`src/rtl/lsu_pkg.sv`:
```
// Shared types for the load/store unit: funct3 codes, FSM states, access sizing helpers.
// Pure declarations; no timing or flow-control behaviour of its own.
package lsu_pkg;

  localparam int XLEN = 32;

  localparam logic [2:0] F3_B  = 3'b000;
  localparam logic [2:0] F3_H  = 3'b001;
  localparam logic [2:0] F3_W  = 3'b010;
  localparam logic [2:0] F3_BU = 3'b100;
  localparam logic [2:0] F3_HU = 3'b101;

  typedef enum logic [2:0] {
    S_IDLE,
    S_READ,
    S_RMW_READ,
    S_GAP,
    S_WRITE,
    S_DONE
  } state_t;

  typedef enum logic [1:0] {
    SZ_BYTE,
    SZ_HALF,
    SZ_WORD
  } size_t;

  // Undefined funct3 codes fall through to word width.
  function automatic size_t f3_size(input logic [2:0] f3);
    case (f3)
      F3_B, F3_BU: return SZ_BYTE;
      F3_H, F3_HU: return SZ_HALF;
      F3_W:        return SZ_WORD;
      default:     return SZ_WORD;
    endcase
  endfunction

  function automatic logic is_misaligned(input logic [2:0] f3, input logic [1:0] lane);
    case (f3_size(f3))
      SZ_HALF: return lane[0];
      SZ_WORD: return lane != 2'b00;
      default: return 1'b0;
    endcase
  endfunction

  function automatic logic [1:0] align_lane(input logic [2:0] f3, input logic [1:0] lane);
    case (f3_size(f3))
      SZ_HALF: return {lane[1], 1'b0};
      SZ_WORD: return 2'b00;
      default: return lane;
    endcase
  endfunction

endpackage

```
`src/rtl/lsu_lane_align.sv`:
```
// Combinational lane logic: load extract/extend and sub-word store merge into a cache word.
// Zero latency, no flow control.
module lsu_lane_align
  import lsu_pkg::*;
(
  input  logic [2:0]      funct3,
  input  logic [1:0]      lane,
  input  logic [XLEN-1:0] word,
  input  logic [XLEN-1:0] wdata,
  output logic [XLEN-1:0] load_data,
  output logic [XLEN-1:0] store_word
);

  logic [7:0]  byte_sel;
  logic [15:0] half_sel;

  always_comb begin
    byte_sel   = word[{lane, 3'b000} +: 8];
    half_sel   = word[{lane[1], 4'b0000} +: 16];
    load_data  = word;
    store_word = word;

    case (funct3)
      F3_B:    load_data = {{24{byte_sel[7]}}, byte_sel};
      F3_BU:   load_data = {24'h0, byte_sel};
      F3_H:    load_data = {{16{half_sel[15]}}, half_sel};
      F3_HU:   load_data = {16'h0, half_sel};
      default: load_data = word;
    endcase

    case (f3_size(funct3))
      SZ_BYTE: store_word[{lane, 3'b000} +: 8]     = wdata[7:0];
      SZ_HALF: store_word[{lane[1], 4'b0000} +: 16] = wdata[15:0];
      default: store_word = wdata;
    endcase
  end

endmodule

```
`src/rtl/load_store_unit.sv`:
```
// RV32I load/store unit ahead of a strobe-less data cache; sub-word stores use read-modify-write.
// LW hit 2 cycles, SB/SH hit 5; busy holds off new requests. LSU_MISALIGN_TRAP_EN selects trap vs force-align.
module load_store_unit
  import lsu_pkg::*;
#(
  parameter int RESET_PC_UNUSED = 0,
  parameter int ADDR_WIDTH      = 32
) (
  input  logic                  clk,
  input  logic                  rst_n,
  input  logic                  lsu_req,
  input  logic                  lsu_we,
  input  logic [2:0]            lsu_funct3,
  input  logic [ADDR_WIDTH-1:0] lsu_addr,
  input  logic [XLEN-1:0]       lsu_wdata,
  output logic                  lsu_busy,
  output logic                  lsu_done,
  output logic [XLEN-1:0]       lsu_rdata,
  output logic                  lsu_misaligned,
  output logic                  cache_read_request,
  output logic                  cache_write_request,
  output logic [ADDR_WIDTH-1:0] cache_addr,
  output logic [XLEN-1:0]       cache_write_data,
  input  logic                  cache_response,
  input  logic [XLEN-1:0]       cache_read_data
);

  // Reserved parameter; at its required value of 0 the latched address resets to 0.
  localparam logic [ADDR_WIDTH-1:0] ADDR_RST = ADDR_WIDTH'(RESET_PC_UNUSED);

  state_t                state_q, state_d, start_state;
  logic                  accept;
  logic [1:0]            req_lane;
  logic [2:0]            f3_q;
  logic [ADDR_WIDTH-1:0] addr_q;
  logic [XLEN-1:0]       load_data, store_word;

`ifdef LSU_MISALIGN_TRAP_EN
  logic req_mis, mis_q;
  assign req_mis  = is_misaligned(lsu_funct3, lsu_addr[1:0]);
  assign req_lane = lsu_addr[1:0];
`else
  assign req_lane = align_lane(lsu_funct3, lsu_addr[1:0]);
`endif

  assign accept     = lsu_req && (state_q == S_IDLE || state_q == S_DONE);
  assign cache_addr = {addr_q[ADDR_WIDTH-1:2], 2'b00};

  always_ff @(posedge clk or negedge rst_n) begin
    if (!rst_n) state_q <= S_IDLE;
    else        state_q <= state_d;
  end

  always_comb begin
    start_state = S_READ;
    if (lsu_we) start_state = (f3_size(lsu_funct3) == SZ_WORD) ? S_WRITE : S_RMW_READ;
`ifdef LSU_MISALIGN_TRAP_EN
    if (req_mis) start_state = S_DONE;
`endif
  end

  always_comb begin
    state_d = state_q;
    case (state_q)
      S_IDLE, S_DONE: state_d = lsu_req ? start_state : S_IDLE;
      S_READ:         if (cache_response) state_d = S_DONE;
      S_RMW_READ:     if (cache_response) state_d = S_GAP;
      S_GAP:          state_d = S_WRITE;
      S_WRITE:        if (cache_response) state_d = S_DONE;
      default:        state_d = S_IDLE;
    endcase
  end

  // Outputs decode the registered state only, so requests never follow lsu_req combinationally.
  always_comb begin
    lsu_busy            = (state_q == S_READ) || (state_q == S_RMW_READ) ||
                          (state_q == S_GAP)  || (state_q == S_WRITE);
    lsu_done            = (state_q == S_DONE);
    cache_read_request  = (state_q == S_READ) || (state_q == S_RMW_READ);
    cache_write_request = (state_q == S_WRITE);
`ifdef LSU_MISALIGN_TRAP_EN
    lsu_misaligned      = (state_q == S_DONE) && mis_q;
`else
    lsu_misaligned      = 1'b0;
`endif
  end

  always_ff @(posedge clk or negedge rst_n) begin
    if (!rst_n) begin
      f3_q             <= '0;
      addr_q           <= ADDR_RST;
      cache_write_data <= '0;
      lsu_rdata        <= '0;
`ifdef LSU_MISALIGN_TRAP_EN
      mis_q            <= 1'b0;
`endif
    end else begin
      // cache_write_data carries the raw store data until an RMW read replaces it with the merge.
      if (accept) begin
        f3_q             <= lsu_funct3;
        addr_q           <= {lsu_addr[ADDR_WIDTH-1:2], req_lane};
        cache_write_data <= lsu_wdata;
`ifdef LSU_MISALIGN_TRAP_EN
        mis_q            <= req_mis;
`endif
      end
      if (state_q == S_READ && cache_response)     lsu_rdata        <= load_data;
      if (state_q == S_RMW_READ && cache_response) cache_write_data <= store_word;
    end
  end

  lsu_lane_align u_lane_align (
    .funct3     (f3_q),
    .lane       (addr_q[1:0]),
    .word       (cache_read_data),
    .wdata      (cache_write_data),
    .load_data  (load_data),
    .store_word (store_word)
  );

endmodule

```
`config.mk`:
```
export PLATFORM = asap7
export DESIGN_NAME = load_store_unit
export DESIGN_NICKNAME = d
export VERILOG_FILES = /design/src/rtl/lsu_pkg.sv /design/src/rtl/lsu_lane_align.sv /design/src/rtl/load_store_unit.sv
export SDC_FILE = /design/constraint.sdc
export NUM_CORES = 1
export LEC_CHECK = 0
export BUFFER_PORTS_ARGS = -buffer_cell BUFx2_ASAP7_75t_R
export CAP_MARGIN = 20
export CORE_MARGIN = 2
export CORE_UTILIZATION = 40
export CORNER = WC
export DETAILED_ROUTE_END_ITERATION = 8
export GPL_TIMING_DRIVEN = 1
export PLACE_DENSITY = 0.65
export RECOVER_POWER = 50
export SYNTH_ARGS = -nofsm -noshare
export SYNTH_HDL_FRONTEND = slang
export SYNTH_SLANG_ARGS = --single-unit
export TNS_END_PERCENT = 10
```
`constraint.sdc`:
```
# times in ps, capacitances in fF
create_clock -name clk -period 470 [get_ports clk]
set_input_delay 70.5 -clock clk [delete_from_list [all_inputs] [get_ports clk]]
set_output_delay 70.5 -clock clk [all_outputs]
set_load 5 [all_outputs]
```
==> results.yml, run 1 <==
layout:
  num_antenna_cells: 0
  drive_gt1_share_pct: 41.0
  final_cell_count_no_fill: 1071
  final_cell_mix: "BUFx2, INVx1, DFFASRHQNx1, TIEHIx1, AO21x1"
  area_delta_synth_final_pct: 25.7
  final_common_cell: "BUFx2"
  n_fill_cell: 1234
  finish.instance_area_um2: 111
  layout.nets: 1062
floorplan:
  start_util_pct: 41.0
  dieArea_um2: 356
  ios: 205
  core_area_um2: 216
  fp.dieH_um: 18.9
  num_rows: 54
  die_x_um: 18.9
yosys:
  synth-seq-area-share_pct: 43.7
  ys_warn_count: 1
  ys_async_sr_fraction_pct: 100
  synthDistinctLibCells: 36
  synth_area_um2: 88.5
  ys.flop_type: "DFFASRHQNx1"
  ys_seq_elements: 102
  avgSynthCellArea_um2: 0.135
  syn_inst: 656
detailed_routing:
  drtAntennaViolNets: 0
  drtIter0Drc: 150
  wl_per_cell_um: 2.35
  vias: 7150
  via_per_inst: 6.68
  wl_mm: 2.52
  drt-pass1-iter-count: 4
  drc_errors: 0
timing:
  drv_slew: 0
  fin_hold_ws_ps: 4.89
  finalClockSkew_ps: 7.28
  tightest_slew_ps: 311
  period_share_pct: 96.7
  min_period_ps: 455
  rsz0062_at_grt: "no"
  setup_viol: 0
  max_freq_mhz: 2200
  setup-tns-final_ps: 0
  hold_viol: 0
  slew_headroom_pct: 2.82
grt:
  grt_pass1_vias: 6464
  grt_pass1_wl_mm: 3.75
  grt_max_degree: 46
  grt_usage_pct: 8.28
  grt_overflow: 0
clock_tree:
  cts_tree: "built"
  clk_pin_slew_ps: 45
  clkSinkCount: 102
  cts_made_buffers: 9
  cts.htree.levels: 3
  cts_max_path_buffers: 2
  clock_latency_ps: 98
  clockRootBuffer: "BUFx4"
power_and_ir_drop:
  power_density_nw_per_um2: 12300
  ir_drop_mv: 3.93
  p_leak_nw: 1050
  finalPower_mw: 1.37
setup_path:
  worstPathArrival_ps: 384
  cp_max_fo: 10
  start_kind: "flip-flop"
  required_ps: 400
  crit_type: "flip-flop to output port"
  cp-end-kind: "output port"
hold_path:
  hold_path_class: "input pin to flip-flop"
job:
  drv_cap: 0
status:
  status: "finished clean"
placed_design:
  placed_cell_area_um2: 107
  placed_cells: 1022
  io_buffer_count: 201
  gp_congestion: 0.594
  dp_hpwl_mm: 2.01
## metrics by stage
step                      setup slack, ps  util (%)
after CTS                            4.51      51.6
final                                15.3      51.6
after global routing                0.201      51.6
after global placement               50.0      49.6
after floorplan                      32.9         -
after detailed placement             47.5      49.6
## worst max-delay path: stages (launching register included)
cell	delay, ps
DFFASRHQNx1	108
BUFx4f	49
INVx2	26
XNOR2x2	57
BUFx2	43
## kinds of logic (layout without fill, tap and decap cells)
kind of cell / Yosys count / count (layout) / synth area share [%]
buffers and inverters: 210 / 414 / 13.8
XOR/XNOR: 4 / 4 / 0.725
flip-flops: 102 / 102 / 43.7
adder cells (fa/ha/maj): 1 / 1 / 0.148
AO/OA/AOI/OAI: 223 / 223 / 29.8
AND/OR/NAND/NOR: 114 / 114 / 11.8
other: 2 / 105 / 0.0988
## sequential cells by signal (all words and copies together), names as in the netlist
name	flops
cache_write_data	32
f3_q	3
addr_q	32
state_q	3
lsu_rdata	32
## per-layer routing
| layer | vias up | routed length [um] | global-route usage [%] |
|---|---|---|---|
| M7 | - | 0 | 0 |
| M6 | 0 | 0 | 0 |
| M5 | 0 | 239 | 5.14 |
| M4 | 151 | 287 | 3.58 |
| M3 | 515 | 1090 | 14.5 |
| M2 | 3838 | 902 | 17.9 |
| M1 | 2646 | - | - |
## Yosys cell counts, types with 2 or more instances
master         n  area share (%)
AND2x2        49             4.8
AND3x1        15             1.5
AND4x1         2            0.23
AO21x1        71             7.0
AO221x1       10             1.6
AO222x2        7             1.4
AOI21x1        9             1.2
AOI22x1       32             5.3
BUFx12f        2            0.59
BUFx2         59             4.9
BUFx3          8            0.79
BUFx6f         5            0.82
DFFASRHQNx1  102              44
INVx1        136             6.7
NAND2x1       28             2.8
NOR2x1         2            0.20
OA211x2       19             2.5
OA21x2        22             2.5
OA22x2         9             1.5
OAI21x1       18             2.4
OAI22x1       24             4.0
OR3x1         11             1.1
XNOR2x2        2            0.36
XOR2x2         2            0.36
## what timing repair did
action / 4_1_cts / 5_1_grt
gates resized for setup: 3 / 4
hold endpoints to repair: 55 / 0
endpoints found under the setup margin: 2 / 3
setup buffers: 0 / 0
hold buffers: 33 / 0
## worst paths after layout
path | slack (ps) | endpoint | start | depth (start not counted)
worst max-delay path | 15 | lsu_busy | state_q[2] | 4
worst min-delay path | 5 | cache_write_data[5] | cache_read_data[5] | 3
worst max register to register | 38 | cache_write_data[0] | addr_q[1] | 5
worst min register to register | 82 | cache_write_data[23] | cache_write_data[23] | 1
max in group asynchronous | 213 | lsu_rdata[15] | rst_n | 3
min in group asynchronous | 47 | addr_q[4] | rst_n | 2
## final cells by class
class / count / area, um2 / share of cell area [%]
timing repair buffer: 262 / 19.5 / 17.5
tap: 108 / 3.15 / 2.83
multi-input combinational: 342 / 37.5 / 33.8
clock inverter: 4 / 0.335 / 0.302
sequential: 102 / 38.7 / 34.8
tie: 105 / 4.59 / 4.13
inverter: 136 / 5.96 / 5.36
clock buffer: 12 / 1.47 / 1.32
## where the power goes
part	internal, mW	switching (mW)
registers	0.350	0.0683
clock network	0.0487	0.0687
logic	0.337	0.499
(Power assumes the default switching activity.)
==> inputs of run 2 (changes only) <==
PLACE_DENSITY = not set   (was 0.65)
SYNTH_HIERARCHICAL = 1   (was not set)
SYNTH_MINIMUM_KEEP_SIZE = 0   (was not set)
==> run 2 against run 1 <==
  * Register-to-register slack lost 14 ps
  * Clock skew is 1.4 ps higher
  * Critical path depth unchanged
  * Combinational power up 39%
  * Power up 21%
  * Via count rose by 21%
  * Final cell count rose by 12%
  * Die area is 16% higher
==> results.yml, run 2 <==
floorplan:
  fp.dieH_um: 20.4
  core_area_um2: 259
  start_util_pct: 41.3
  num_rows: 59
  die_x_um: 20.4
  ios: 205
  dieArea_um2: 414
placed_design:
  io_buffer_count: 201
  dp_hpwl_mm: 2.41
  gp_congestion: 0.592
power_and_ir_drop:
  ir_drop_mv: 4.48
  p_leak_nw: 1220
  finalPower_mw: 1.66
  power_density_nw_per_um2: 13600
detailed_routing:
  wl_m2_mm: 1.16
  m3_length_mm: 1.38
  drc_errors: 0
  wl_mm: 3.13
  drt-pass1-iter-count: 4
  vias: 8624
  drtIter0Drc: 403
  wl_per_cell_um: 2.60
  drtAntennaViolNets: 0
  via_per_inst: 7.17
  m4WireLength_um: 324
yosys:
  synthMostInstantiatedCell: "AO21x1"
  ys_seq_elements: 102
  synth_top_area_share_pct: 36.2
  ys_warn_count: 33
  avgSynthCellArea_um2: 0.125
  synthDistinctLibCells: 40
  ys.flop_type: "DFFASRHQNx1"
  synth-seq-area-share_pct: 36.2
  ys_async_sr_fraction_pct: 100
  ys_top_cells_by_count: "AO21x1, INVx1, DFFASRHQNx1, AND2x2, BUFx2"
  syn_inst: 853
  synth_area_leaders: "DFFASRHQNx1, AO21x1, AND2x2"
  synth_area_um2: 107
  synth_top_area_cell: "DFFASRHQNx1"
timing:
  setup_viol: 0
  max_freq_mhz: 2200
  period_share_pct: 96.8
  slew_headroom_pct: 13.7
  drv_slew: 0
  hold_viol: 0
  min_period_ps: 455
  finalClockSkew_ps: 8.67
  rsz0062_at_grt: "no"
  setup-tns-final_ps: 0
  tightest_slew_ps: 276
clock_tree:
  clk_pin_slew_ps: 50
  cts_max_path_buffers: 2
  cts_tree: "built"
  clock_latency_ps: 101
  cts.htree.levels: 3
  clockRootBuffer: "BUFx4"
  clkSinkCount: 102
  cts_made_buffers: 9
grt:
  grt_overflow: 0
  grt_usage_pct: 8.80
  grt_max_degree: 54
  grt_pass1_wl_mm: 4.58
  grt_pass1_vias: 7674
setup_path:
  cp-end-kind: "output port"
  crit_type: "flip-flop to output port"
  r2r_end: "lsu_rdata[13]"
  start_kind: "flip-flop"
  reg2regPathDepth: 7
  required_ps: 400
  rr_startpoint: "addr_q[0]"
  rrSetupSlack_ps: 23
  cp_max_fo: 7
  worstPathArrival_ps: 385
layout:
  layout.nets: 1184
  final_common_cell: "BUFx2"
  final_cell_mix: "BUFx2, AO21x1, INVx1"
  area_delta_synth_final_pct: 14.7
  top_regs: "addr_q: 32 flops, cache_write_data: 32 flops, lsu_rdata: 32 flops"
  drive_gt1_share_pct: 43.2
  num_antenna_cells: 0
status:
  status: "finished clean"
job:
  drv_cap: 0
hold_path:
  holdPathStages: 2
  hold_path_class: "input pin to flip-flop"
  whs_endpoint: "state_q[0]"
  min_from: "cache_response"
[run 2: cell count changes in the layout (fill, tap and decap cells not counted), moves of 14 or more]
cell     before  now
AND3x1       15   40
NAND2x1      28    8
AO221x1      10   24
NOR2x1        2   35
OAI21x1      18    1
OAI22x1      24    2
AO21x1       71  117
INVx1       135  106
OR2x2         1   40
OA211x2      19   41
OR3x1        11   51
AND2x2       49   86
BUFx2       251  221
AOI22x1      32    0
[run 2: worst max-delay path by stage]
stage | startpoint | end | slack, ps
after floorplan | f3_q[0] | cache_write_data[7] | 46
after global placement | addr_q[0] | lsu_rdata[14] | 26
after detailed placement | addr_q[0] | cache_write_data[0] | 19
after CTS | state_q[1] | lsu_busy | 10
after global routing | state_q[2] | lsu_busy | 1
final | state_q[2] | lsu_busy | 15
[run 2: critical path: stages (launching register included)]
cell,delay [ps]
DFFASRHQNx1,100
BUFx2,51
INVx2,30
XNOR2x2,59
BUFx2,42
[run 2: cell families after synthesis]
group	count (synthesis)	synth area share, %
AO/OA/AOI/OAI	236	24.1
flip-flops	102	36.2
adder cells (fa/ha/maj)	1	0.123
buffers and inverters	240	16.9
other	2	0.0818
AND/OR/NAND/NOR	269	22.2
XOR/XNOR	3	0.464
[run 2: final cells by class]
cell class / instances / area, um2
clock inverter: 6 / 1.06
clock buffer: 10 / 1.09
sequential: 102 / 38.7
fill: 1542 / 136
tap: 118 / 3.44
inverter: 112 / 5.04
multi-input combinational: 509 / 50.1
timing repair buffer: 241 / 18.6
tie: 105 / 4.59
[run 2: stage by stage]
| step | instances | hold WS, ps | utilization, % | instance area, um2 | setup WS, ps |
|---|---|---|---|---|---|
| 2_1_floorplan | 956 | 42.3 | - | 111 | 45.7 |
| 6_report | 1203 | 6.30 | 47.4 | 123 | 15.0 |
| 3_3_place_gp | 1182 | 83.2 | 46.4 | 120 | 26.0 |
| 3_5_place_dp | 1182 | 85.3 | 46.4 | 120 | 19.5 |
| 5_1_grt | 1203 | 1.02 | 47.4 | 123 | 1.15 |
| 4_1_cts | 1202 | 0.414 | 47.4 | 123 | 10.1 |
[run 2: timing repair]
action,in CTS,in global routing
pin swaps,0,0
gates resized for setup,1,3
setup buffers,3,0
hold endpoints to repair,34,1
hold buffers,1,1
endpoints found under the setup margin,2,6
[run 2: where the power goes]
part           internal (mW)  leakage (nW)  switching, mW
registers              0.347           245         0.0412
clock network         0.0403          29.1         0.0764
logic                  0.532           945          0.625
total                  0.919          1220          0.743
[run 2: layer usage]
metal,part of all wire (%),vias to the layer above,GRT usage [%]
M1,-,3167,-
M2,37,4599,20.1
M3,44,685,16.0
M4,10,167,2.93
M5,8.5,6,4.52
M6,0,0,0
M7,0,-,0
==> inputs of run 3 (changes only) <==
CORE_MARGIN = 1.5   (was 2)
==> run 3 against run 2 <==
  * Sequential share of layout area down 0.16 points
  * Final cell count about the same
  * Core utilization down 0.71 points
  * Clock power up 3%
  * Register-to-register slack worse by 9 ps
  * Sequential power about the same
  * Global-route usage up 0.30 points
  * Setup slack worse by 0.44 ps
  * Routed wire length down 7.1%
  * Final area up 0.51%
  * The flow now finishes with violations (slew limit)
  * Non-clock buffer count down 1
==> results.yml, run 3 (synthesized netlist as in run 2, its figures left out) <==
layout:
  num_antenna_cells: 0
  area_delta_synth_final_pct: 15.3
  final_cell_mix: "BUFx2, AO21x1, INVx1"
  final_common_cell: "BUFx2"
  final_cell_count_no_fill: 1204
  layout.nets: 1183
  top_regs: "addr_q: 32 flops, cache_write_data: 32 flops, lsu_rdata: 32 flops"
  drive_gt1_share_pct: 43.0
setup_path:
  rrSetupSlack_ps: 15
  start_kind: "flip-flop"
  crit_type: "flip-flop to flip-flop"
  required_ps: 544
  reg2regPathDepth: 7
  cp-end-kind: "flip-flop"
  rr_startpoint: "addr_q[0]"
  worstPathArrival_ps: 530
  r2r_end: "lsu_rdata[13]"
  cp_max_fo: 24
timing:
  tightest_slew_ps: 344
  min_period_ps: 455
  finalClockSkew_ps: 10.1
  drv_slew: 48
  hold_viol: 0
  period_share_pct: 96.9
  max_freq_mhz: 2200
  rsz0062_at_grt: "no"
  setup_viol: 0
  slew_headroom_pct: -7.55
  timing.final.ws_setup_ps: 14.5
  setup-tns-final_ps: 0
placed_design:
  place_ws_ps: 17.1
  gp_congestion: 0.582
  placed_cells: 1183
  dp_hpwl_mm: 2.21
  io_buffer_count: 201
status:
  violations: "slew limit"
  status: "finished with violations"
floorplan:
  core_area_um2: 264
  num_rows: 60
  fp.dieH_um: 19.4
  die_x_um: 19.4
  start_util_pct: 40.5
  ios: 205
  dieArea_um2: 374
hold_path:
  whs_endpoint: "addr_q[0]"
  holdPathStages: 3
  min_from: "lsu_funct3[0]"
  hold_path_class: "input pin to flip-flop"
power_and_ir_drop:
  ir_drop_mv: 5.40
  p_leak_nw: 1220
  finalPower_mw: 1.66
  power_density_nw_per_um2: 13500
clock_tree:
  cts_max_path_buffers: 2
  cts.htree.levels: 3
  cts_made_buffers: 9
  cts_tree: "built"
  clock_latency_ps: 105
  clkSinkCount: 102
  clk_pin_slew_ps: 50
  clockRootBuffer: "BUFx4"
job:
  drv_cap: 0
grt:
  grt_pass1_vias: 7573
  grt_pass1_wl_mm: 4.25
  grt_usage_pct: 9.11
  grt_overflow: 0
  grt_max_degree: 48
detailed_routing:
  drc_errors: 0
  wl_m2_mm: 1.11
  drt-pass1-iter-count: 4
  via_per_inst: 7.08
  drtIter0Drc: 311
  wl_per_cell_um: 2.42
  wl_mm: 2.91
  drtAntennaViolNets: 0
  m3_length_mm: 1.29
  m4WireLength_um: 299
  vias: 8526
## run 3: cell types whose count changed in the layout (fill, tap and decap cells not counted), sizes merged
cell / delta
BUF: -2
CKINVDC: +3
INV: -2
## run 3: metrics by stage
stage	hold WS, ps	util, %	instance area, um2
floorplan	42.3	-	111
global placement	82.8	45.5	120
detailed placement	82.6	45.5	120
CTS	3.46	46.6	123
global route	1.64	46.7	123
finish	3.66	46.7	123
## run 3: worst max-delay path: stages, from the launching register on
cell         delay, ps
DFFASRHQNx1        101
INVx1               38
BUFx5               61
OR4x1               67
OAI22x1             21
BUFx5               58
AO221x2             46
AO21x1              27
## run 3: layout make-up
type                       instances  area, um2
clock buffer                       9      0.919
clock inverter                     7       1.88
fill                            1510        141
inverter                         112       5.03
multi-input combinational        509       50.1
sequential                       102       38.7
tap                              120       3.50
tie                              105       4.59
timing repair buffer             240       18.5
## run 3: worst max-delay path by stage
stage | startpoint | slack, ps | cells past startpoint | end
global placement | addr_q[0] | 15 | 7 | lsu_rdata[13]
CTS | state_q[0] | 6 | 4 | lsu_busy
finish | addr_q[0] | 15 | 7 | lsu_rdata[13]
global route | addr_q[1] | 1 | 7 | lsu_rdata[30]
floorplan | f3_q[0] | 46 | 8 | cache_write_data[7]
detailed placement | addr_q[0] | 17 | 7 | lsu_rdata[13]
## run 3: where the power goes
group | total (mW) | leakage (nW) | internal [mW] | switching [mW]
sequential | 0.389 | 245 | 0.347 | 0.0413
clock | 0.121 | 30.3 | 0.0380 | 0.0826
combinational | 1.15 | 943 | 0.530 | 0.620
## run 3: routing by layer
metal / part of all wire (%) / track usage [%] / vias up
M7: 0 / 0 / -
M6: 0 / 0 / 0
M5: 7.2 / 3.66 / 0
M4: 10 / 2.68 / 158
M3: 44 / 17.2 / 620
M2: 38 / 21.3 / 4582
M1: - / - / 3166
## run 3: what timing repair did
| action | 4_1_cts | 5_1_grt |
|---|---|---|
| setup endpoints to repair | 2 | 9 |
| hold buffers | 1 | 0 |
| resized for setup | 1 | 2 |
| endpoints found under the hold margin | 19 | 0 |
| setup buffers | 2 | 2 |
